### src/rtl/gelato_warp_scheduler.sv
// gelato_warp_scheduler: per-warp lifecycle/PC tracking with round-robin pick into a registered fetch slot
module gelato_warp_scheduler #(
  parameter int NUM_WARPS      = 32,
  parameter int WARP_NUM_WIDTH = $clog2(NUM_WARPS),
  parameter int ADDR_WIDTH     = 32
) (
  input  logic                      clk,
  input  logic                      rst_n,
  input  logic                      launch_valid,
  input  logic [WARP_NUM_WIDTH-1:0] launch_warp,
  input  logic [ADDR_WIDTH-1:0]     launch_pc,
  input  logic                      wb_valid,
  input  logic [WARP_NUM_WIDTH-1:0] wb_warp,
  input  logic [ADDR_WIDTH-1:0]     wb_pc,
  input  logic                      wb_exit,
  output logic                      fetch_valid,
  output logic [WARP_NUM_WIDTH-1:0] fetch_warp,
  output logic [ADDR_WIDTH-1:0]     fetch_pc,
  input  logic                      fetch_ready,
  output logic [NUM_WARPS-1:0]      active_mask,
  output logic                      all_idle
);
  typedef enum logic [1:0] {IDLE, READY, QUEUED, INFLIGHT} wstate_t;
  wstate_t                   st     [NUM_WARPS];
  wstate_t                   st_nxt [NUM_WARPS];
  logic [ADDR_WIDTH-1:0]     pc     [NUM_WARPS];
  logic [ADDR_WIDTH-1:0]     pc_nxt [NUM_WARPS];
  logic [WARP_NUM_WIDTH-1:0] rr_ptr, win, idx;
  logic                      found, load, accept;
  assign accept   = fetch_valid && fetch_ready;
  assign load     = (!fetch_valid || fetch_ready) && found;
  assign all_idle = ~|active_mask && !fetch_valid;
  always_comb begin
    found = 1'b0;
    win   = '0;
    idx   = '0;
    for (int k = 0; k < NUM_WARPS; k++) begin
      idx = rr_ptr + WARP_NUM_WIDTH'(k);
      if (!found && st[idx] == READY) begin
        found = 1'b1;
        win   = idx;
      end
    end
  end
  // Every transition has a distinct source state, so at most one branch can fire per warp.
  always_comb begin
    active_mask = '0;
    for (int i = 0; i < NUM_WARPS; i++) begin
      st_nxt[i]      = st[i];
      pc_nxt[i]      = pc[i];
      active_mask[i] = st[i] != IDLE;
      if (st[i] == IDLE && launch_valid && launch_warp == WARP_NUM_WIDTH'(i)) begin
        st_nxt[i] = READY;
        pc_nxt[i] = launch_pc;
      end else if (st[i] == READY && load && win == WARP_NUM_WIDTH'(i)) begin
        st_nxt[i] = QUEUED;
      end else if (st[i] == QUEUED && accept && fetch_warp == WARP_NUM_WIDTH'(i)) begin
        st_nxt[i] = INFLIGHT;
      end else if (st[i] == INFLIGHT && wb_valid && wb_warp == WARP_NUM_WIDTH'(i)) begin
        st_nxt[i] = wb_exit ? IDLE : READY;
        pc_nxt[i] = wb_exit ? pc[i] : wb_pc;
      end
    end
  end
  always_ff @(posedge clk or negedge rst_n) begin
    if (!rst_n) begin
      for (int i = 0; i < NUM_WARPS; i++) begin
        st[i] <= IDLE;
        pc[i] <= '0;
      end
      rr_ptr      <= '0;
      fetch_valid <= 1'b0;
      fetch_warp  <= '0;
      fetch_pc    <= '0;
    end else begin
      for (int i = 0; i < NUM_WARPS; i++) begin
        st[i] <= st_nxt[i];
        pc[i] <= pc_nxt[i];
      end
      if (load) begin
        rr_ptr      <= win + WARP_NUM_WIDTH'(1);
        fetch_valid <= 1'b1;
        fetch_warp  <= win;
        fetch_pc    <= pc[win];
      end else if (accept) begin
        fetch_valid <= 1'b0;
      end
    end
  end
endmodule

### config.mk
export PLATFORM = ihp-sg13g2
export DESIGN_NAME = gelato_warp_scheduler
export DESIGN_NICKNAME = d
export VERILOG_FILES = /design/src/rtl/gelato_warp_scheduler.sv
export SDC_FILE = /design/constraint.sdc
export NUM_CORES = 2
export LEC_CHECK = 0
export BUFFER_PORTS_ARGS = -buffer_cell sg13g2_buf_4
export CAP_MARGIN = 40
export CORE_MARGIN = 20
export CORE_UTILIZATION = 63
export DETAILED_ROUTE_END_ITERATION = 8
export GPL_TIMING_DRIVEN = 0
export HOLD_SLACK_MARGIN = 0.06
export PLACE_DENSITY = 0.9
export SETUP_SLACK_MARGIN = 0.1
export SKIP_LAST_GASP = 1
export SLEW_MARGIN = 0
export SYNTH_ARGS = -nofsm -noshare
export SYNTH_HDL_FRONTEND = slang
export SYNTH_SLANG_ARGS = --single-unit
### constraint.sdc
create_clock -name clk -period 3.6 [get_ports clk]
set_input_delay 0.18 -clock clk [delete_from_list [all_inputs] [get_ports clk]]
set_output_delay 0.18 -clock clk [all_outputs]
set_load 0.02 [all_outputs]
==> impl_metrics.py <==
metrics = {
    "status": {
        "outcome": "finished with violations",
        "violations": "DRC, fanout limit, setup timing",
    },
    "drt": {
        "first_iter_violations": 34750,
        "drc": 2977,
        "dr_wl_metal3_mm": 220.7,
        "dr_wl_metal4_mm": 234.2,
        "drt_pass1_iterations": 9,
        "top_layer": "Metal5",
        "ant_nets": 0,
        "wire_per_inst_um": 77.21,
        "wl_mm": 780.9,
        "routed-via-count": 113300,
        "wl_metal2_mm": 215.7,
        "drt-vias-per-instance": 11.21,
    },
    "grt": {
        "grt_pass1_vias": 86400,
        "antenna_found_initial": 8,
        "grt_pass1_wl_mm": 904.3,
        "overflow": 0,
        "grt_max_degree": 17,
        "grt_use_total": 0.3418,
    },
    "critical_path": {
        "start_kind": "flop",
        "crit_slowest_cell": "mux4_1",
        "worst_path_largest_cell_delay_ns": 0.37,
        "r2r.worst_path.cells": 33,
        "cp.required_ns": 3.88,
        "path_class": "flop to flop",
        "cpMostUsedCell": "buf_16",
        "cp_max_fo": 8,
        "end_kind": "flop",
        "arrival_ns": 5.23,
    },
    "cts": {
        "clockBufferDepth": 4,
        "clk-insertion-delay-late_ns": 0.58,
        "cts.sinks": 1131,
        "cts_tree": "built",
        "clk_pin_slew_worst_paths_ns": 0.03,
        "ctsRootBufferMaster": "buf_16",
        "ctsHtreeMaxLevel": 5,
        "numCtsBuffers": 191,
    },
    "logic_synthesis": {
        "synthTopCellsByCount": "a21oi_1 (1974), dfrbpq_1 (1131), nor2_1 (1008)",
        "ys_seq_area_frac": 0.4200,
        "syn_area_um2": 131900,
        "synth.avg_cell_area_um2": 15.65,
        "synth_most_common_cell": "a21oi_1",
        "yosys_warnings": 1,
        "synth_cells": 8428,
        "synthDominantCellAreaShare": 0.4200,
        "synthTopCellsByArea": "dfrbpq_1 (42%), a21oi_1 (14%), mux4_1 (8.8%), nor2_1 (5.5%), buf_1 (5.0%)",
        "yosysTopAreaCell": "dfrbpq_1",
        "yosysUniqueCellTypes": 41,
        "synth_ff_type": "dfrbpq_1",
        "syn-num-nets": 8508,
        "ys_seq_elements": 1131,
    },
    "cells_and_area": {
        "drive_above_1_share": 0.1079,
        "fin_util": 0.7805,
        "area_delta_synth_final_pct": 22.64,
        "nets": 10160,
    },
    "die": {
        "taps": 0,
        "die_y_um": 497.6,
        "die_width_um": 497.6,
        "die_area_um2": 247600,
        "rows": 120,
        "ios": 151,
        "core_area_um2": 207300,
        "initial_core_util": 0.6364,
    },
    "timing": {
        "max-slew-margin-rel": 0.6631,
        "period_share": 1.375,
        "rsz0062_at_grt": "true",
        "hold_ws_ns": 0.06355,
        "drv_fanout": 3,
        "finClkSkew_ns": 0.1436,
        "fin_setup_tns_ns": -81.17,
        "setup_slack_ns": -1.349,
        "report.final.hold_viol_count": 0,
        "fmaxAchievable_mhz": 202.1,
        "tightest_slew_ns": 0.8448,
        "period_minus_slack_ns": 4.949,
        "setup-violations-final": 106,
        "drv_slew": 0,
    },
    "job": {
        "drv_cap": 0,
    },
    "worst_hold_path": {
        "min_path_type": "input port to flop",
        "min_path_cells": 4,
    },
    "placement": {
        "gp_congestion": 0.7127,
        "dpl.hpwl_mm": 454.1,
        "port_buffers": 73,
        "pre_cts_slack_ns": -3.543,
    },
}
-- routing by layer --
layer   vias up  track usage
Metal1    33450            -
Metal2    47890       0.6000
Metal3    19440       0.4310
Metal4    12550       0.3065
Metal5        -      0.06979
-- worst max-delay path, delay by kind of cell, from the launching register on --
family	cells	cell delay [ns]
muxes	3	0.87
buffers and inverters	19	1.79
AOI/OAI and AO/OA	4	0.59
DFF	1	0.18
and+or+nand+nor	7	1.13
-- cell type report --
type                            count  area [um^2]
Antenna cell                       20        108.9
Buffer                           1247        13560
Clock buffer                      206         9344
Fill cell                        6405        45500
Inverter                           48        310.3
Multi-Input combinational cell   6000        64590
Sequential cell                  1131        55410
Timing Repair Buffer             1462        18460
-- sequential cells by signal (all words and copies together) (netlist names) --
signal	flops
fetch_warp	5
fetch_valid	1
fetch_pc	32
rr_ptr	5
st	64
pc	1024
-- stage by stage --
step / instance area [um^2] / std cells
floorplan: 131900 / 8428
detailed placement: 140600 / 9504
finish: 161800 / 10110
global placement: 133000 / 8501
CTS: 159300 / 9996
global route: 161800 / 10110
-- cells in the final DEF, fill, tap and decap left out, drive strengths merged --
master and instances:
antennanp 20, a21oi 1979, dlygate4sd3 47, o21ai 295, a21o 46, and2 522
or3 15, nand3b 10, inv 48, nand3 98, nor3 75, nand2 349
nand2b 86, xnor2 36, or4 10, and4 13, and3 32, nor2 1012
a221oi 80, a22oi 109, buf 2868, nand4 79, mux4 304, nor4 15
or2 50, mux2 189, nor2b 594, xor2 2, dfrbpq 1131
-- what timing repair did --
| item | CTS | global route |
|---|---|---|
| gates resized for setup | 738 | 178 |
| hold buffers | 47 | 0 |
| endpoints found under the setup margin | 107 | 106 |
| setup buffers | 240 | 100 |
| pin swaps | 137 | 104 |
| hold endpoints to repair | 93 | 0 |
-- final timing paths --
check,start,end,slack (ns)
max in group asynchronous,rst_n,pc[116]$_DFFE_PN0P_,1.87
worst min-delay path,launch_pc[24],pc[600]$_DFFE_PN0P_,0.06
min in group asynchronous,rst_n,st[33]$_DFFE_PN0P_,0.44
worst max-delay path,rr_ptr[1]$_DFFE_PN0P_,fetch_pc[0]$_DFFE_PN0P_,-1.35
worst max register to register,rr_ptr[1]$_DFFE_PN0P_,fetch_pc[0]$_DFFE_PN0P_,-1.35
worst min register to register,pc[672]$_DFFE_PN0P_,pc[672]$_DFFE_PN0P_,0.29
-- cells by family (layout without fill, tap and decap cells) --
group,count (synthesis),after routing,share of synthesized area
other cells,0,20,0
compound gates,2509,2509,0.1788
mux,493,493,0.1138
flops,1131,1131,0.4200
buf+inv,1297,2963,0.09320
simple gates,2960,2960,0.1900
xor+xnor,38,38,0.004181
Power is not shown: default switching activity piles up to over one toggle a cycle in this logic, so the estimate is an artifact.
